$ cat src/rtl/k16_bus_defs.sv
// rtl/k16_bus_defs.sv - K16 bus widths, grant encoding and the arbiter grant function.
package k16_bus_defs;

    localparam int K16_AW = 16;
    localparam int K16_DW = 16;

    localparam logic [1:0] GNT_NONE = 2'd0;
    localparam logic [1:0] GNT_VID  = 2'd1;
    localparam logic [1:0] GNT_CPU  = 2'd2;

    // Video wins unless the CPU has waited out a full video run; nothing is granted in reset.
    function automatic logic [1:0] arb_grant(
        input logic reset,
        input logic vid_req,
        input logic cpu_req,
        input logic run_at_limit
    );
        logic [1:0] g;
        g = GNT_NONE;
        if (!reset) begin
            if (vid_req && !run_at_limit)
                g = GNT_VID;
            else if (cpu_req)
                g = GNT_CPU;
        end
        return g;
    endfunction

endpackage

$ cat src/rtl/k16_mem_arbiter.sv
// rtl/k16_mem_arbiter.sv - single-port RAM arbiter, VGA fetch over K16 CPU with bounded starvation.
// Optional stall counter output stall_cnt when K16_ARB_STATS_EN is defined.
module k16_mem_arbiter
    import k16_bus_defs::*;
#(
    parameter int AW          = K16_AW,
    parameter int DW          = K16_DW,
    parameter int MAX_VID_RUN = 8
) (
    input  logic          clk,
    input  logic          reset,
    input  logic          cpu_req,
    input  logic [AW-1:0] cpu_addr,
    input  logic [DW-1:0] cpu_wdata,
    input  logic          cpu_we,
    output logic          cpu_hold,
    output logic          cpu_ack,
    output logic [DW-1:0] cpu_rdata,
    input  logic          vid_req,
    input  logic [AW-1:0] vid_addr,
    output logic          vid_valid,
    output logic [DW-1:0] vid_rdata,
    output logic [AW-1:0] mem_addr,
    output logic [DW-1:0] mem_wdata,
    output logic          mem_we,
    input  logic [DW-1:0] mem_rdata
`ifdef K16_ARB_STATS_EN
    ,
    output logic [31:0]   stall_cnt
`endif
);

    localparam logic [7:0] RUN_LIMIT = 8'(MAX_VID_RUN);

    logic [7:0] run_cnt;
    logic       run_at_limit;
    logic [1:0] gnt;
    logic       gnt_vid;
    logic       gnt_cpu;
    logic       pend_vid;
    logic       pend_cpu;

    assign run_at_limit = cpu_req && (run_cnt == RUN_LIMIT);
    assign gnt          = arb_grant(reset, vid_req, cpu_req, run_at_limit);
    assign gnt_vid      = (gnt == GNT_VID);
    assign gnt_cpu      = (gnt == GNT_CPU);

    always_comb begin
        mem_addr  = cpu_addr;
        mem_wdata = cpu_wdata;
        mem_we    = 1'b0;
        if (gnt_vid) begin
            mem_addr = vid_addr;
        end else if (gnt_cpu) begin
            mem_we = cpu_we;
        end
    end

    assign cpu_hold = cpu_req && !gnt_cpu;

    always_ff @(posedge clk) begin
        if (reset) begin
            pend_vid <= 1'b0;
            pend_cpu <= 1'b0;
            run_cnt  <= 8'd0;
        end else begin
            pend_vid <= gnt_vid;
            pend_cpu <= gnt_cpu;
            if (gnt_cpu || !cpu_req)
                run_cnt <= 8'd0;
            else if (gnt_vid && run_cnt != RUN_LIMIT)
                run_cnt <= run_cnt + 8'd1;
        end
    end

    // Tags are masked during reset so a cycle in flight never reports completion.
    assign cpu_ack   = pend_cpu && !reset;
    assign vid_valid = pend_vid && !reset;
    assign cpu_rdata = mem_rdata;
    assign vid_rdata = mem_rdata;

`ifdef K16_ARB_STATS_EN
    always_ff @(posedge clk) begin
        if (reset)
            stall_cnt <= 32'd0;
        else if (cpu_hold)
            stall_cnt <= stall_cnt + 32'd1;
    end
`endif

endmodule

$ cat config.mk
export PLATFORM = asap7
export DESIGN_NAME = k16_mem_arbiter
export DESIGN_NICKNAME = d
export VERILOG_FILES = /design/src/rtl/k16_bus_defs.sv /design/src/rtl/k16_mem_arbiter.sv
export SDC_FILE = /design/constraint.sdc
export NUM_CORES = 1
export LEC_CHECK = 0
export ABC_AREA = 1
export CORE_MARGIN = 2
export CORE_UTILIZATION = 53
export CORNER = BC
export DETAILED_ROUTE_END_ITERATION = 16
export DONT_BUFFER_PORTS = 1
export GPL_TIMING_DRIVEN = 0
export PLACE_DENSITY = 0.73
export SYNTH_ARGS = -nofsm -noshare
export SYNTH_HDL_FRONTEND = slang
export SYNTH_SLANG_ARGS = --single-unit
$ cat constraint.sdc
# times in ps, capacitances in fF
create_clock -name clk -period 150 [get_ports clk]
set_input_delay 15 -clock clk [delete_from_list [all_inputs] [get_ports clk]]
set_output_delay 15 -clock clk [all_outputs]
set_load 0.5 [all_outputs]
$ cat asap7_excerpts/config.mk
# Excerpt of asap7/config.mk
# A value set with ?= is a default, which the design's own settings replace.
export DONT_USE_CELLS          = *x1p*_ASAP7* *xp*_ASAP7*
export DONT_USE_CELLS          += SDF* ICG*
export IO_PLACER_H             ?= M4
export IO_PLACER_V             ?= M5
export PLACE_DENSITY ?= 0.60
export MIN_ROUTING_LAYER       ?= M2
export MIN_CLK_ROUTING_LAYER   ?= M4
export MAX_ROUTING_LAYER       ?= M7
$ cat asap7_excerpts/tech.lef
# Excerpt of asap7/lef/asap7_tech_1x_201209.lef
LAYER M1
  TYPE ROUTING ;
  DIRECTION VERTICAL ;
  PITCH 0.036 ;
  WIDTH 0.018 ;
END M1
LAYER M2
  TYPE ROUTING ;
  DIRECTION HORIZONTAL ;
  WIDTH 0.018 ;
  PITCH 0.045 0.036 ;
END M2
LAYER M3
  TYPE ROUTING ;
  DIRECTION VERTICAL ;
  PITCH 0.036 ;
  WIDTH 0.018 ;
END M3
LAYER M4
  TYPE ROUTING ;
  DIRECTION HORIZONTAL ;
  PITCH 0.048 ;
  WIDTH 0.024 ;
END M4
LAYER M5
  TYPE ROUTING ;
  DIRECTION VERTICAL ;
  PITCH 0.048 ;
  WIDTH 0.024 ;
END M5
LAYER M6
  TYPE ROUTING ;
  DIRECTION HORIZONTAL ;
  PITCH 0.064 ;
  WIDTH 0.032 ;
END M6
LAYER M7
  TYPE ROUTING ;
  DIRECTION VERTICAL ;
  PITCH 0.064 ;
  WIDTH 0.032 ;
  TYPE ROUTING ;
  DIRECTION VERTICAL ;
END M7
# Excerpt of asap7/lef/asap7sc7p5t_28_R_1x_220121a.lef
SITE asap7sc7p5t
  CLASS CORE ;
  SIZE 0.054 BY 0.270 ;
END asap7sc7p5t
$ cat asap7_excerpts/setRC.tcl
# Excerpt of asap7/setRC.tcl
# kohm/um and fF/um, for estimates until the routed wires are extracted.
set_layer_rc -layer M2 -resistance 4.62311E-02 -capacitance 1.84542E-01
set_layer_rc -layer M3 -resistance 3.63251E-02 -capacitance 1.53955E-01
set_layer_rc -layer M4 -resistance 2.03083E-02 -capacitance 1.89434E-01
set_layer_rc -layer M5 -resistance 1.93005E-02 -capacitance 1.71593E-01
set_layer_rc -layer M6 -resistance 1.18619E-02 -capacitance 1.76146E-01
set_layer_rc -layer M7 -resistance 1.25311E-02 -capacitance 1.47030E-01
set_wire_rc -signal -resistance 3.23151E-02 -capacitance 1.73323E-01
set_wire_rc -clock -resistance 5.13971E-02 -capacitance 1.44549E-01
$ cat asap7_excerpts/cells.lib
/* Parts of the Liberty data used for synthesis and timing (excerpt, values as in the source). It
   holds, for a selection of cell families, the type with the most instances after synthesis of run
   1. It also covers part of the worst setup path after layout of run 1. Delay tables are given for
   some arcs of that path. Further tables are examples, with their first few index points only.
   Units and nominal conditions, the same in each file, are given once. Everything else is left out.
   */
/* asap7/lib/NLDM/asap7sc7p5t_AO_RVT_FF_nldm_211120.lib.gz */
library (asap7sc7p5t_AO_RVT_FF_nldm_211120) {
  delay_model : table_lookup;
  capacitive_load_unit (1,ff);
  leakage_power_unit : "1pW";
  time_unit : "1ps";
  voltage_unit : "1V";
  nom_temperature : 0;
  nom_voltage : 0.77;
  operating_conditions (PVT_0P77V_0C) {
    process : 1;
    temperature : 0;
    voltage : 0.77;
  }
  cell (AO21x1_ASAP7_75t_R) {
    area : 0.08748;
    leakage_power () {
      value : 82.0151;
    }
    pin (Y) {
      direction : output;
      function : "(A1 * A2) + (B)";
    }
    pin (A1) {
      direction : input;
      capacitance : 0.620008;
      rise_capacitance : 0.620008;
      fall_capacitance : 0.611597;
    }
    pin (A2) {
      direction : input;
      capacitance : 0.634173;
      rise_capacitance : 0.634173;
      fall_capacitance : 0.634001;
    }
    pin (B) {
      direction : input;
      capacitance : 0.634463;
      rise_capacitance : 0.626818;
      fall_capacitance : 0.634463;
    }
  }
}
/* asap7/lib/NLDM/asap7sc7p5t_INVBUF_RVT_FF_nldm_220122.lib.gz */
library (asap7sc7p5t_INVBUF_RVT_FF_nldm_211120) {
  power_lut_template (power_template_7x7_x1) {
    variable_1 : input_transition_time;
    variable_2 : total_output_net_capacitance;
  }
  cell (BUFx2_ASAP7_75t_R) {
    area : 0.0729;
    leakage_power () {
      value : 86.9786;
    }
    pin (Y) {
      direction : output;
      function : "A";
      internal_power () {
        related_pin : "A";
        rise_power (power_template_7x7_x1) {
          index_1 ("5, 10");
          index_2 ("1.44, 2.88, 5.76");
          values ( \
            "0.225307, 0.235589, 0.246502", \
            "0.218563, 0.227516, 0.237905" \
          );
        }
      }
    }
    pin (A) {
      direction : input;
      capacitance : 0.577042;
      rise_capacitance : 0.577042;
      fall_capacitance : 0.576706;
    }
  }
}
/* asap7/lib/NLDM/asap7sc7p5t_SIMPLE_RVT_FF_nldm_211120.lib.gz */
library (asap7sc7p5t_SIMPLE_RVT_FF_nldm_250407) {
  lu_table_template (delay_template_7x7) {
    variable_1 : input_net_transition;
    variable_2 : total_output_net_capacitance;
  }
  power_lut_template (power_template_7x7) {
    variable_1 : input_transition_time;
    variable_2 : total_output_net_capacitance;
  }
  cell (AND4x1_ASAP7_75t_R) {
    area : 0.10206;
    cell_leakage_power : 60.849;
    leakage_power () {
      value : 60.849;
    }
    pin (Y) {
      direction : output;
      function : "(A * B * C * D)";
      internal_power () {
        related_pin : "D";
        rise_power (power_template_7x7) {
          index_1 ("5, 10, 20");
          index_2 ("0.72, 1.44");
          values ( \
            "0.358386, 0.365175", \
            "0.349175, 0.355834", \
            "0.339403, 0.345154" \
          );
        }
      }
    }
    pin (A) {
      direction : input;
      capacitance : 0.65759;
      rise_capacitance : 0.656388;
      fall_capacitance : 0.65759;
    }
    pin (B) {
      direction : input;
      capacitance : 0.613859;
      rise_capacitance : 0.613859;
      fall_capacitance : 0.603316;
    }
    pin (C) {
      direction : input;
      capacitance : 0.612111;
      rise_capacitance : 0.612111;
      fall_capacitance : 0.600632;
    }
    pin (D) {
      direction : input;
      capacitance : 0.630056;
      rise_capacitance : 0.630056;
      fall_capacitance : 0.617848;
    }
  }
  cell (NAND2x1_ASAP7_75t_R) {
    area : 0.08748;
    cell_leakage_power : 73.0228;
    leakage_power () {
      value : 73.0228;
    }
    pin (Y) {
      direction : output;
      function : "(!A) + (!B)";
    }
    pin (A) {
      direction : input;
      capacitance : 1.07898;
      rise_capacitance : 1.07898;
      fall_capacitance : 1.04531;
    }
    pin (B) {
      direction : input;
      capacitance : 1.08055;
      rise_capacitance : 1.07894;
      fall_capacitance : 1.08055;
    }
  }
  cell (NAND3x2_ASAP7_75t_R) {
    area : 0.2916;
    pin (Y) {
      direction : output;
      function : "(!A) + (!B) + (!C)";
      timing () {
        related_pin : "C";
        timing_sense : negative_unate;
        timing_type : combinational;
        cell_rise (delay_template_7x7) {
          index_1 ("5, 10, 20, 40, 80, 160, 320");
          index_2 ("1.44, 2.88, 5.76, 11.52, 23.04, 46.08, 92.16");
          values ( \
            "11.0168, 13.1208, 17.181, 25.0695, 40.6003, 71.4848, 133.091", \
            "12.6401, 14.7646, 18.8369, 26.7509, 42.2988, 73.1862, 134.822", \
            "16.028, 18.1761, 22.2731, 30.2018, 45.773, 76.6707, 138.349", \
            "21.4927, 24.2158, 28.9988, 37.2159, 52.8142, 83.7323, 145.382", \
            "29.5332, 33.115, 39.2086, 49.7299, 66.9229, 97.8938, 159.523", \
            "42.0154, 46.4477, 54.2482, 68.0439, 90.321, 126.134, 188.074", \
            "61.843, 67.5094, 77.646, 95.2801, 124.27, 171.071, 243.966" \
          );
        }
      }
    }
    pin (A) {
      direction : input;
      capacitance : 2.8911;
      rise_capacitance : 2.88096;
      fall_capacitance : 2.8911;
    }
    pin (B) {
      direction : input;
      capacitance : 2.82094;
      rise_capacitance : 2.82094;
      fall_capacitance : 2.73117;
    }
    pin (C) {
      direction : input;
      capacitance : 2.6173;
      rise_capacitance : 2.6173;
      fall_capacitance : 2.52003;
    }
  }
  cell (NOR2x2_ASAP7_75t_R) {
    area : 0.1458;
    pin (Y) {
      direction : output;
      function : "(!A * !B)";
      timing () {
        related_pin : "A";
        timing_sense : negative_unate;
        timing_type : combinational;
        cell_fall (delay_template_7x7) {
          index_1 ("5, 10, 20, 40, 80, 160, 320");
          index_2 ("1.44, 2.88, 5.76, 11.52, 23.04, 46.08, 92.16");
          values ( \
            "6.93264, 8.73211, 12.1946, 18.9811, 32.4361, 59.2911, 112.931", \
            "8.44666, 10.2645, 13.7471, 20.5541, 34.041, 60.8854, 114.546", \
            "10.7156, 13.02, 16.8879, 23.7455, 37.2477, 64.1424, 117.774", \
            "13.7775, 16.8085, 21.8272, 29.9906, 43.7167, 70.5953, 124.258", \
            "17.9366, 21.8517, 28.4557, 39.1611, 55.9979, 83.5882, 137.283", \
            "23.6692, 28.6913, 37.2894, 51.4539, 73.5418, 107.884, 163.325", \
            "31.7071, 38.2692, 49.5177, 67.7089, 96.9505, 142.348, 211.687" \
          );
        }
      }
    }
    pin (A) {
      direction : input;
      capacitance : 2.10831;
      rise_capacitance : 2.03878;
      fall_capacitance : 2.10831;
    }
    pin (B) {
      direction : input;
      capacitance : 2.22658;
      rise_capacitance : 2.22658;
      fall_capacitance : 2.22236;
    }
  }
}
/* asap7/lib/NLDM/asap7sc7p5t_SEQ_RVT_FF_nldm_220123.lib */
library (asap7sc7p5t_SEQ_RVT_FF_nldm_220123) {
  lu_table_template (delay_template_7x7) {
    variable_1 : input_net_transition;
    variable_2 : total_output_net_capacitance;
  }
  cell (DFFHQNx2_ASAP7_75t_R) {
    area : 0.30618;
    pin (QN) {
      direction : output;
      function : "IQN";
      timing () {
        related_pin : "CLK";
        timing_sense : non_unate;
        timing_type : rising_edge;
        cell_fall (delay_template_7x7) {
          index_1 ("5, 10, 20, 40, 80, 160, 320");
          index_2 ("1.44, 2.88, 5.76, 11.52, 23.04, 46.08, 92.16");
          values ( \
            "39.9083, 43.9944, 50.5164, 60.307, 76.102, 104.324, 158.391", \
            "41.4538, 45.5373, 52.0612, 61.8517, 77.669, 105.848, 159.919", \
            "44.188, 48.2708, 54.794, 64.5851, 80.403, 108.583, 162.654", \
            "48.1432, 52.2227, 58.7419, 68.5314, 84.3531, 112.534, 166.609", \
            "53.3144, 57.3981, 63.9267, 73.7042, 89.5405, 117.754, 171.809", \
            "59.9845, 64.0592, 70.5744, 80.354, 96.1821, 124.364, 178.501", \
            "68.22, 72.2877, 78.7983, 88.5969, 104.403, 132.608, 186.727" \
          );
        }
      }
    }
    pin (CLK) {
      direction : input;
      capacitance : 0.521959;
      rise_capacitance : 0.517415;
      fall_capacitance : 0.521959;
    }
    pin (D) {
      direction : input;
      capacitance : 0.621553;
      rise_capacitance : 0.621553;
      fall_capacitance : 0.619432;
    }
    ff (IQN,IQNN) {
      clocked_on : "CLK";
      next_state : "!D";
    }
  }
}
# --- Yosys cells after proc, flatten, opt, wreduce, memory -nomap -nowiden ---
# Index checks and enable logic that the tools add are counted.
classes:
  muxes: 6
  n_eq_ne: 4
  n_reduce_logical: 12
  add_sub_neg: 1
op_table:
  columns: ["op", "n"]
  rows:
  - ["$mux W16", 1]
  - ["$add A8 B1 Y8 const B", 1]
  - ["$eq A8 B4 Y1 const B", 1]
  - ["$ne A8 B4 Y1 const B", 1]
  - ["$logic_and A1 B1 Y1", 6]
  - ["$mux W2", 3]
  - ["$logic_not A1 Y1", 4]
  - ["$eq A2 B1 Y1 const B", 1]
  - ["$eq A2 B2 Y1 const B", 1]
  - ["$mux W1", 2]
  - ["$reduce_or A2 Y1", 1]
  - ["$logic_or A1 B1 Y1", 1]
word_totals:
  inputBits: 69
  ff_bits: 10
  output_inout_bits: 68

# --- Longest topological paths before layout ---
# Gate-level depths: netlist of run 1.
logic_depth:
  depth_word: 9
  mapped_depth: 8
  mapped_depth_nobuf: 8

# --- Least setup slack after synthesis of run 1 ---
# OpenSTA, ideal clock, no wires.
synth_path:
  kind: "reg2out"
  startpoint: "register run_cnt[0]"
  endpoint: "output port mem_addr[5]"
  stages_incl_launch_ff: 7
  arrival_time_ps: 157.0
  path_slack_ps: -22.0
  n_path_buf: 1
  path_cell_list: "DFFHQNx1 > NAND2x2 > NOR2x2 > NAND3x2 > BUFx3 > AND4x1 > AO21x1"
synth_between:
  elab_chain_len: 8
synth_lines:
  columns: ["item", "line", "text"]
  rows:
  - ["from (decl)", "k16_mem_arbiter.sv:35", "logic [7:0] run_cnt;"]
  - ["from (signal assigned)", "k16_mem_arbiter.sv:72", "run_cnt <= run_cnt + 8'd1;"]
  - ["$eq A8 B4 Y1", "k16_mem_arbiter.sv:43", "assign run_at_limit = cpu_req && (run_cnt == RUN_LIMIT);"]
  - ["$logic_and A1 B1 Y1", "k16_mem_arbiter.sv:43", null]
  - ["$logic_not A1 Y1", "k16_bus_defs.sv:21", "if (vid_req && !run_at_limit)"]
  - ["$logic_and A1 B1 Y1", "k16_bus_defs.sv:21", null]
  - ["$mux W2", "k16_bus_defs.sv:21", null]
  - ["$mux W2", "k16_bus_defs.sv:20", "if (!reset) begin"]
  - ["$eq A2 B1 Y1", "k16_mem_arbiter.sv:45", "assign gnt_vid = (gnt == GNT_VID);"]
  - ["$mux W16", "k16_mem_arbiter.sv:52", "if (gnt_vid) begin"]
  - ["to (decl)", "k16_mem_arbiter.sv:23", "output logic [AW-1:0] mem_addr,"]
# Every way passes these cells.

# --- Worst setup path in the final report of run 1 ---
layout_path:
  startpoint: "register run_cnt[0]"
  endpoint: "output port mem_addr[8]"
# Same word-level chain as after synthesis.

# --- Use of the excerpt's cells after synthesis of run 1 ---
synth_cell_usage:
  columns: ["cell_type", "n", "total_area_um2"]
  rows:
  - ["BUFx2", 51, 3.718]
  - ["AND4x1", 16, 1.633]
  - ["AO21x1", 16, 1.400]
  - ["NAND2x1", 13, 1.137]
  - ["NAND3x2", 2, 0.583]
  - ["NOR2x2", 2, 0.292]
  - ["other types (18)", 62, 8.690]
  - ["all cells", 162, 17.452]

# --- Slew, load and delay along the final worst setup path of run 1 ---
# With extracted wires. A load is pins plus wire; the timer also models wire resistance, so a delay can differ from the table's value at that load.
layout_path_start:
  kind: "reg2out"
  launch_clk_at_ps: 29.1
layout_arcs:
  columns: ["cell_type", "arc", "edges", "input_wire_delay_ps", "input_slew_ps", "fanout", "output_load_fF", "arc_delay_ps"]
  rows:
  - ["DFFHQNx2", "CLK to QN", "rise to fall", 0.0, 14.9, 4, 4.69, 50.7]
  - ["NAND2x2", "B to Y", "fall to rise", 0.6, 27.3, 2, 2.67, 14.0]
  - ["NOR2x2", "A to Y", "rise to fall", 0.2, 16.6, 2, 3.33, 12.6]
  - ["NAND3x2", "C to Y", "fall to rise", 0.3, 14.5, 4, 5.70, 20.2]
  - ["BUFx6f", "A to Y", "rise to rise", 0.4, 27.8, 10, 7.39, 18.9]
  - ["AND4x1", "A to Y", "rise to rise", 0.8, 12.0, 1, 0.84, 21.2]
  - ["AO21x1", "B to Y", "rise to rise", 0.1, 11.2, 1, 0.98, 12.8]
layout_capture:
  arrival_time_ps: 181.8
  t_required_ps: 135.0
  path_slack_ps: -46.8

==> out/results.tsv, run 1 <==
stage	metric	value	unit
routing	vias	1438	
timing	slew_viol_final	0	
timing	worst_slack	-46.8	ps
critical_path	crit_required	135	ps
routing	highest_layer	M5	
cts	clock-sinks	10	
global_route	grt_pass1_vias	1493	
place	portBuffers	0	
routing	wl_m4	122	µm
yosys	ys_seq_area_frac	0.167	
yosys	yosysTopAreaCell	BUFx2	
place	dp.cells	202	
global_route	grt_pass1_wl	867	µm
yosys	synth_seq_cells	10	
layout	syn_to_final_growth	21.7	%
yosys	syn_area_per_cell	0.108	µm²
yosys	synth_ff_type	DFFHQNx1	
timing	hold_slack	2.98	ps
routing	routed_via_density	6.33	
job	max_cap_viol_count	0	
pwr	ir_drop	7.20	mV
status	status	finished with violations	
cts	htreeDepth	1	
yosys	netlist_instances	162	
timing	setup_viol	26	
timing	worstMarginPinSlew	62.4	ps
die	io_pins	137	
yosys	synth_area_leaders	BUFx2 (21%), DFFHQNx1 (17%), AND4x1 (9.4%), AO21x1 (8.0%), NAND2x1 (6.5%)	
timing	period_minus_slack	197	ps
yosys	syn_area	17.5	µm²
layout	nNetsFinal	257	
critical_path	max_stage_delay	51	ps
status	violations	setup timing	
routing	wl_m3	199	µm
die	core	30.6	µm²
pwr	p_leak	14.9	nW
place	pre_cts_slack	-30.2	ps
global_route	grt_remaining_overflow	0	
timing	hold_viol_final	0	
die	start_util	0.570	
cts	clk_latency	29	ps
routing	drt_iter0_markers	11	
routing	drt_pass1_iterations	3	
place	dp_hpwl	509	µm
yosys	yosys_warnings	1	
die	dieArea	94.8	µm²
critical_path	path_buf_inv	1	
critical_path	crit_family	simple AND/OR/NAND/NOR gates	
layout	drive_above_1_share	0.551	
routing	drc_errors	0	
routing	m2Wirelength	186	µm
global_route	grt_util_all_layers	0.0712	
pwr	power	0.000260	W
timing	finalCritPeriodShare	1.31	
layout	n_antenna_cell	0	
critical_path	arrival	182	ps
critical_path	cp_cell_sequence	NAND2x2, NOR2x2, NAND3x2, BUFx6f, AND4x1, AO21x1	
critical_path	path_class	reg -> out	
timing	setup_tns	-1017	ps
timing	fmax	5080	MHz
place	place.gp.congestion	0.526	
routing	finalWirelength	582	µm
yosys	syn_nets	231	
cts	clock_path_buffers	2	
routing	detail-route-antenna-nets	0	
yosys	synth_cell_type_count	24	
timing	relSlewSlack	0.805	
cts	root_buffer	BUFx2	
die	rows	20	
die	dieHeight	9.74	µm
yosys	async_flop_share	0	
critical_path	worstSetupEndpointType	output pin	
die	die_x	9.74	µm
min_path	hold_path_class	in -> reg	
yosys	synth_most_common_cell	BUFx2	
cts	cts_inserted_buffers	3	
critical_path	startpoint_type	register	
cts	cts_tree	done	
layout	layout.cells.non_filler	227	
timing	rsz0062_at_grt	true	
pwr	powerDensity	12300	mW/mm²
routing	wl_per_cell	2.56	µm
global_route	grt_max_degree	11	
critical_path	slowest_stage	DFFHQNx2	
yosys	synthTopCellsByCount	BUFx2 (51), AND4x1 (16), AO21x1 (16), NAND2x1 (13), DFFHQNx1 (10)	
cts	clkTransAtPathRegs	15	ps
critical_path	cp_max_fo	10	
timing	skew	1.81	ps
yosys	synth_top_area_share	0.213	
## cells by family after synthesis
family / synth area share
xor gates and xnor gates: 0.0459
and+or+nand+nor: 0.346
DFF: 0.167
buffers and inverters: 0.267
AOI/OAI and AO/OA: 0.174
## stage by stage
step | cell area (µm²) | util
after floorplan | 17.6 | -
after global placement | 18.7 | 0.612
after detailed placement | 18.7 | 0.612
after CTS | 20.6 | 0.673
after global routing | 21.2 | 0.694
final | 21.2 | 0.694
## what timing repair did
action	CTS	global route
cloned	1	0
pin swaps	14	7
resized for setup	12	5
hold buffers	1	0
hold endpoints to repair	9	0
endpoints found under the setup margin	26	27
setup buffers	12	9
## power by group
part | internal [W] | switching, W
Combinational | 0.0000504 | 0.0000360
Clock | 0.0000353 | 0.0000354
Sequential | 0.000102 | 0.00000126
## state kept, by name (all words and copies together), names as in the netlist
name      flops
pend_cpu      1
pend_vid      1
run_cnt       8
## metal layers
layer | track usage | vias to the layer above
M4 | 0.0795 | 64
M7 | 0 | -
M2 | 0.119 | 681
M1 | - | 540
M3 | 0.108 | 153
M5 | 0.0527 | 0
M6 | 0 | 0
## area by class of cell
cell class,instances,area (µm²)
well taps,40,1.17
multi-input cells,86,9.99
clock buffers,4,0.292
fillers,185,9.37
inverters,12,0.671
flip-flops and latches,10,2.97
repair buffers,21,2.00
plain buffers,54,4.16
## final timing paths
path / start / to / slack, ps / depth (start not counted)
max: run_cnt[0] / mem_addr[8] / -47 / 6
min: cpu_req / run_cnt[0] / 3 / 2
max reg2reg: run_cnt[0] / run_cnt[5] / -31 / 9
min reg2reg: run_cnt[0] / run_cnt[0] / 52 / 1
## cells in the final DEF (no fill, tap or decap)
master / Yosys / routed
BUFx2: 51 / 56
BUFx3: 2 / 17
AND4x1: 16 / 16
AO21x1: 16 / 16
NAND2x1: 13 / 12
INVx1: 9 / 9
OAI21x1: 8 / 8
BUFx6f: 1 / 6
AOI21x1: 6 / 6
DFFHQNx1: 10 / 6
NOR2x1: 5 / 5
XOR2x2: 5 / 5
NAND2x2: 3 / 4
DFFHQNx2: 0 / 4
NOR2x2: 2 / 2
NAND3x2: 2 / 2
NOR3x1: 2 / 2
NAND3x1: 2 / 2
INVx3: 2 / 1
AND3x4: 1 / 1
AND2x4: 0 / 1
INVx6: 0 / 1
NOR3x2: 1 / 1
INVx4: 1 / 1
AND2x2: 2 / 1
AND5x1: 1 / 1
AND3x1: 1 / 1
Power figures use the tool's default switching activity.
==> run 2, diff against run 1 <==
--- a/config.mk
+++ b/config.mk
@@ -5,13 +5,12 @@
 export SDC_FILE = /design/constraint.sdc
 export NUM_CORES = 1
 export LEC_CHECK = 0
-export ABC_AREA = 1
+export ABC_AREA = 0
 export CORE_MARGIN = 2
 export CORE_UTILIZATION = 53
 export CORNER = BC
 export DETAILED_ROUTE_END_ITERATION = 16
 export DONT_BUFFER_PORTS = 1
-export GPL_TIMING_DRIVEN = 0
 export PLACE_DENSITY = 0.73
 export SYNTH_ARGS = -nofsm -noshare
 export SYNTH_HDL_FRONTEND = slang
==> run 2 against run 1 <==
Against the previous run:
- the run still ends with setup timing unresolved
- final area down 34%
- worst setup slack improved by 3.4 ps
- register-to-register slack improved by 17 ps
- wire length fell by 35%
- sequential share of layout area increased by 7.0 points
- core utilization decreased by 13 points
- clock-buffer cell count stayed put
- worst hold slack better by 0.23 ps
- total power decreased by 11%
- synthesized area decreased by 19%
- combinational power shrank 45%
- clock skew is 0.44 ps lower
- critical endpoint is now mem_addr[9]
- largest cell class unchanged
- largest power group unchanged
==> out/results.tsv, run 2 <==
stage	metric	value	unit	change
status	status	finished with violations		
status	violations	setup timing		
timing	worst_slack	-43.4	ps	+3.45 ps
yosys	synth_seq_cells	10		unchanged
yosys	syn_area	14.2	µm²	-19%
yosys	synth_top_area_share	0.257		+0.0439
layout	register_area	2.93	µm²	-1.5%
timing	period_minus_slack	193	ps	-3.45 ps
global_route	grt_util_all_layers	0.0522		-0.0190
layout	reg_top3	run_cnt (8), pend_cpu (1), pend_vid (1)		
place	place.gp.congestion	0.496		-5.7%
yosys	synth_most_common_cell	BUFx2		
global_route	grt_remaining_overflow	0		unchanged
die	core	24.7	µm²	-19%
routing	finalWirelength	379	µm	-35%
layout	mostFrequentLayoutCells	BUFx3 (17), OA21x2 (16), AO21x2 (9), DFFHQNx1 (9)		
min_path	hold_path_end	pend_vid		
timing	hold_viol_final	0		unchanged
critical_path	startpoint_type	register		
die	die_x	9.17	µm	-5.8%
yosys	ys_seq_area_frac	0.206		+0.0385
layout	nNetsFinal	180		-30%
timing	slew_viol_final	0		unchanged
timing	setup_tns	-800	ps	+216 ps
die	start_util	0.575		+0.00506
place	dp.cells	130		-36%
timing	relSlewSlack	0.884		+0.0792
yosys	syn_nets	203		-12%
die	dieArea	84.1	µm²	-11%
routing	drt_pass1_iterations	2		-1
pwr	powerDensity	16500	mW/mm²	+35%
layout	nFillCells	132		-29%
timing	worstMarginPinSlew	37.1	ps	-25.4 ps
critical_path	worstSetupEndpointType	output pin		
routing	vias	999		-31%
timing	skew	1.37	ps	-0.438 ps
yosys	synth_area_leaders	BUFx2 (26%), DFFHQNx1 (21%), OA21x2 (12%), AO21x2 (6.5%), AO21x1 (4.3%)		
timing	setup_viol	25		-3.8%
timing	fmax	5170	MHz	+1.8%
min_path	hold_path_class	in -> reg		
yosys	async_flop_share	0		unchanged
die	io_pins	137		unchanged
cts	root_buffer	BUFx2		
yosys	syn_area_per_cell	0.106	µm²	-1.7%
critical_path	worstReg2RegStart	run_cnt[1]		
critical_path	max_stage_delay	40	ps	-11 ps
routing	wl_per_cell	2.60	µm	+1.2%
cts	clkTransAtPathRegs	15	ps	about the same
critical_path	cp_cell_sequence	AND4x1, AND5x2, BUFx4f, OA21x2, AO21x2		
min_path	hold_depth	2		unchanged
global_route	grt_pass1_wl	554	µm	-36%
die	dieHeight	9.17	µm	-5.8%
timing	rsz0062_at_grt	true		
layout	mostFrequentLayoutCell	BUFx3		
critical_path	path_class	reg -> out		
routing	detail-route-antenna-nets	0		unchanged
layout	n_antenna_cell	0		unchanged
pwr	ir_drop	6.33	mV	-12%
yosys	synth_ff_type	DFFHQNx1		
yosys	yosys_warnings	1		unchanged
critical_path	slowest_stage	DFFHQNx1		
yosys	synthTopCellsByCount	BUFx2 (50), OA21x2 (16), DFFHQNx1 (10), AO21x2 (9), AO21x1 (7)		
place	dp_hpwl	305	µm	-40%
layout	syn_to_final_growth	-1.54	%	
cts	cts_inserted_buffers	3		unchanged
cts	cts_tree	done		
place	portBuffers	0		unchanged
critical_path	cp_max_fo	8		-2
yosys	netlist_instances	134		-17%
cts	clock-sinks	10		unchanged
yosys	synth_cell_type_count	24		unchanged
min_path	min-delay-start	vid_req		
yosys	yosysTopAreaCell	BUFx2		
die	rows	18		-10%
critical_path	worstRegToRegCells	5		-4
global_route	grt_max_degree	17		+6
cts	clock_path_buffers	2		unchanged
global_route	grt_pass1_vias	951		-36%
cts	clk_latency	29	ps	about the same
critical_path	r2r_slack	-15	ps	+17 ps
critical_path	crit_required	135	ps	about the same
critical_path	arrival	178	ps	-3 ps
routing	drt_iter0_markers	7		-4
routing	routed_via_density	6.84		+8.0%
layout	drive_above_1_share	0.627		+0.0765
routing	drc_errors	0		unchanged
timing	finalCritPeriodShare	1.29		-0.0230
layout	largest_reg_flops	8		unchanged
layout	layout.cells.non_filler	146		-36%
critical_path	r2r_end	run_cnt[7]		
layout	top_register	run_cnt		
layout	multi_input_area	7.25	µm²	-27%
job	max_cap_viol_count	0		unchanged
pwr	p_leak	10.0	nW	-33%
cts	htreeDepth	1		unchanged
run 2: cell count changes in the layout (fill, tap and decap cells not counted), sizes merged, moves of 3 or more:
| cell | previous run | this run |
|---|---|---|
| BUF | 79 | 28 |
| OA21 | 0 | 16 |
| AND4 | 16 | 3 |
| NAND2 | 16 | 3 |
| INV | 12 | 5 |
| OAI21 | 8 | 1 |
| AOI21 | 6 | 0 |
| NAND3 | 4 | 0 |
| AND2 | 2 | 5 |
| OR4 | 0 | 3 |
run 2: repair_timing:
item	in CTS	in global routing
setup buffers	4	3
endpoints found under the setup margin	22	25
hold buffers	4	0
gates cloned	2	0
pin swaps	7	5
resized for setup	3	1
endpoints found under the hold margin	3	0
run 2: cells by family (layout without fill, tap and decap cells):
| kind of cell | count (synthesis) | after routing | share of synthesized area |
|---|---|---|---|
| buf+inv | 58 | 33 | 0.299 |
| simple gates | 28 | 29 | 0.214 |
| compound gates | 35 | 35 | 0.248 |
| flops | 10 | 10 | 0.206 |
| xor+xnor | 3 | 3 | 0.0339 |
run 2: worst max-delay path: cells and delay by family (launching register included):
kind                   cells  cell delay (ps)
AO/OA/AOI/OAI              2               28
flip-flops                 1               40
buffers and inverters      1               20
AND/OR/NAND/NOR            2               60
run 2: routing by layer:
metal / wire length (µm) / share of wire / track usage
M2: 97 / 0.26 / 0.0765
M3: 144 / 0.38 / 0.0846
M4: 72 / 0.19 / 0.0472
M5: 60 / 0.16 / 0.0507
M6: 3 / 0.0079 / 0.00722
M7: 0 / 0 / 0
run 2: how the worst max path moves through the flow:
| stage | startpoint | end | slack [ps] | cells after the start |
|---|---|---|---|---|
| CTS | run_cnt[6] | mem_addr[9] | -43 | 5 |
| floorplan | run_cnt[5] | mem_addr[10] | -31 | 6 |
| finish | run_cnt[6] | mem_addr[9] | -43 | 5 |
| global placement | run_cnt[4] | mem_addr[11] | -12 | 5 |
| detailed placement | run_cnt[4] | mem_addr[13] | -15 | 5 |
| global route | run_cnt[6] | mem_addr[8] | -49 | 5 |
run 2: where the power goes:
group	switching (W)	internal, W	total [W]	leakage, nW
Combinational	0.0000187	0.0000293	0.0000480	8.11
Clock	0.0000377	0.0000428	0.0000805	0.217
Sequential	0.000000842	0.000102	0.000102	1.69
Total	0.0000573	0.000174	0.000231	10.0
run 2: final cells by class:
type	instances	area share
Multi-Input combinational cell	67	0.519
Inverter	5	0.0157
Timing Repair Buffer	24	0.157
Sequential cell	10	0.210
Tap cell	36	0.0752
Clock buffer	4	0.0240
run 2: stage by stage:
stage / area, µm² / hold slack [ps] / worst slack (ps) / utilization / power (W)
2_1_floorplan: 14.2 / 14.5 / -31.3 / - / 0.000173
3_3_place_gp: 12.5 / 15.1 / -11.5 / 0.507 / 0.000150
3_5_place_dp: 12.5 / 15.2 / -14.5 / 0.507 / 0.000151
4_1_cts: 13.7 / 2.37 / -43.3 / 0.557 / 0.000232
5_1_grt: 14.0 / 3.81 / -49.3 / 0.566 / 0.000237
6_report: 14.0 / 3.21 / -43.4 / 0.566 / 0.000231
==> run 3, diff against run 2 <==
--- a/config.mk
+++ b/config.mk
@@ -6,7 +6,7 @@
 export NUM_CORES = 1
 export LEC_CHECK = 0
 export ABC_AREA = 0
-export CORE_MARGIN = 2
+export CORE_MARGIN = 1
 export CORE_UTILIZATION = 53
 export CORNER = BC
 export DETAILED_ROUTE_END_ITERATION = 16
==> run 3 against run 2 <==
Against the previous run:
- flip-flop and latch count did not move
- critical path type unchanged
- register-to-register slack lost 3 ps
- the run still ends with setup timing unresolved
- non-clock buffer count down 5
==> out/results.tsv, run 3 (synthesized netlist as in run 2, its figures left out) <==
stage	metric	value	unit	change
pwr	seqPwrFrac	0.465		+0.021
min_path	hold_path_end	run_cnt[3]		
timing	rsz0062_at_grt	true		
timing	hold_viol_final	0		unchanged
pwr	p_leak	9.14	nW	-8.8%
cts	clock_path_buffers	2		unchanged
timing	slew_viol_final	0		unchanged
layout	nNetsFinal	175		-2.8%
critical_path	startpoint_type	register		
cts	cts_inserted_buffers	3		unchanged
timing	period_minus_slack	196	ps	+3.10 ps
global_route	grt_pass1_vias	987		+3.8%
pwr	ir_drop	7.50	mV	+19%
layout	top_register	run_cnt		
layout	fin_util	0.538		-0.0282
cts	htreeDepth	1		unchanged
job	max_cap_viol_count	0		unchanged
critical_path	arrival	181	ps	+3 ps
min_path	hold_depth	3		+1
routing	drc_errors	0		unchanged
pwr	switchingPower	0.0000543	W	-5.2%
die	dieArea	51.5	µm²	-39%
place	dp_hpwl	238	µm	-22%
status	violations	setup timing		
die	rows	18		unchanged
critical_path	r2r_slack	-18	ps	-3 ps
die	core	24.9	µm²	+1.1%
critical_path	crit_required	135	ps	about the same
layout	largest_reg_flops	8		unchanged
routing	detail-route-antenna-nets	0		unchanged
layout	syn_to_final_growth	-5.44	%	
min_path	min-delay-start	reset		
die	io_pins	137		unchanged
global_route	grt_remaining_overflow	0		unchanged
critical_path	worstReg2RegStart	run_cnt[4]		
critical_path	crit_start	run_cnt[4]		
global_route	grt_util_all_layers	0.0660		+0.0138
pwr	p_int	0.000166	W	-4.5%
cts	clock-sinks	10		unchanged
critical_path	worstSetupEndpointType	output pin		
routing	wl_m4	54	µm	-25%
die	die_x	7.17	µm	-22%
status	status	finished with violations		
routing	drt_pass1_iterations	2		unchanged
layout	mostFrequentLayoutCells	OA21x2 (16), BUFx3 (13), AO21x2 (9), DFFHQNx1 (9)		
critical_path	path_class	reg -> out		
die	start_util	0.569		-0.00607
global_route	grt_max_degree	17		unchanged
timing	setup_viol	25		unchanged
routing	wl_m3	119	µm	-17%
timing	finalCritPeriodShare	1.31		+0.0207
layout	layout.cells.non_filler	141		-3.4%
die	dieHeight	7.17	µm	-22%
timing	setup_tns	-851	ps	-50.5 ps
routing	finalWirelength	299	µm	-21%
critical_path	r2r_end	run_cnt[7]		
routing	drt_iter0_markers	19		+12
cts	clk_latency	30	ps	about the same
place	place_area	12.5	µm²	unchanged
pwr	p_clk_frac	0.322		-0.027
min_path	hold_path_class	in -> reg		
layout	post-route-cell-area	13.4	µm²	-4.0%
timing	relSlewSlack	0.875		-0.00917
place	dp.cells	130		unchanged
layout	mostFrequentLayoutCell	OA21x2		
timing	skew	2.52	ps	+1.15 ps
layout	drive_above_1_share	0.610		-0.0177
pwr	combPwrFrac	0.213		+0.005
cts	cts_tree	done		
cts	root_buffer	BUFx2		
timing	worst_slack	-46.5	ps	-3.10 ps
timing	fmax	5090	MHz	-1.6%
layout	reg_top3	run_cnt (8), pend_cpu (1), pend_vid (1)		
timing	worstMarginPinSlew	40.0	ps	+2.93 ps
critical_path	cp_max_fo	8		unchanged
place	place.gp.congestion	0.482		-2.7%
cts	clkTransAtPathRegs	16	ps	about the same
pwr	sw_frac_of_total	0.246		-0.00138
global_route	grt_pass1_wl	439	µm	-21%
place	portBuffers	0		unchanged
routing	vias	968		-3.1%
critical_path	worstRegToRegCells	5		unchanged
layout	n_antenna_cell	0		unchanged
pwr	powerDensity	16400	mW/mm²	-0.69%
routing	routed_via_density	6.87		+0.33%
routing	m2Wirelength	77	µm	-21%
routing	wl_per_cell	2.12	µm	-18%
place	pre_cts_slack	-15.9	ps	-1.41 ps
[run 3: per-stage QoR]
stage	hold WS [ps]	total power, W
6_report	1.29	0.000220
5_1_grt	0.275	0.000227
4_1_cts	0.885	0.000222
3_5_place_dp	15.1	0.000151
3_3_place_gp	15.6	0.000150
2_1_floorplan	14.5	0.000173
[run 3: repair_timing]
action                     in CTS  in global routing
setup endpoints to repair      22                 25
hold endpoints to repair        2                  0
pin swaps                       3                  4
setup buffers                   2                  0
resized for setup               3                  0
gates cloned                    2                  0
hold buffers                    3                  0
[run 3: power groups by stage]
stage               Combinational (W)  Clock (W)  Sequential, W
floorplan                   0.0000671          0       0.000106
global placement            0.0000442          0       0.000106
detailed placement          0.0000448          0       0.000106
CTS                         0.0000469  0.0000723       0.000102
global route                0.0000485  0.0000758       0.000102
finish                      0.0000468  0.0000710       0.000103
[run 3: metal layers]
layer	part of all wire	vias to the layer above	track usage
M2	0.26	431	0.103
M4	0.18	93	0.0505
M7	0	-	0
M5	0.14	19	0.0524
M3	0.40	77	0.118
M6	0.013	0	0.0115
M1	-	348	-
[run 3: final cells by class]
type	instances	area (µm²)
fillers	115	11.5
multi-input cells	67	7.13
flip-flops and latches	10	2.93
repair buffers	19	1.79
well taps	36	1.05
clock buffers	4	0.292
inverters	5	0.219
[run 3: how the worst max path moves through the flow]
stage / to / slack, ps / cells past startpoint
finish: mem_addr[0] / -46 / 4
global route: mem_addr[3] / -52 / 4
CTS: mem_addr[0] / -44 / 4
detailed placement: mem_addr[11] / -16 / 5
global placement: mem_addr[9] / -14 / 5
floorplan: mem_addr[10] / -31 / 6
[run 3: critical path, cell delays in order (launching register included)]
cell	delay (ps)
DFFHQNx1	41
AND4x1	28
AND5x2	34
NOR2x1	25
AO21x1	22
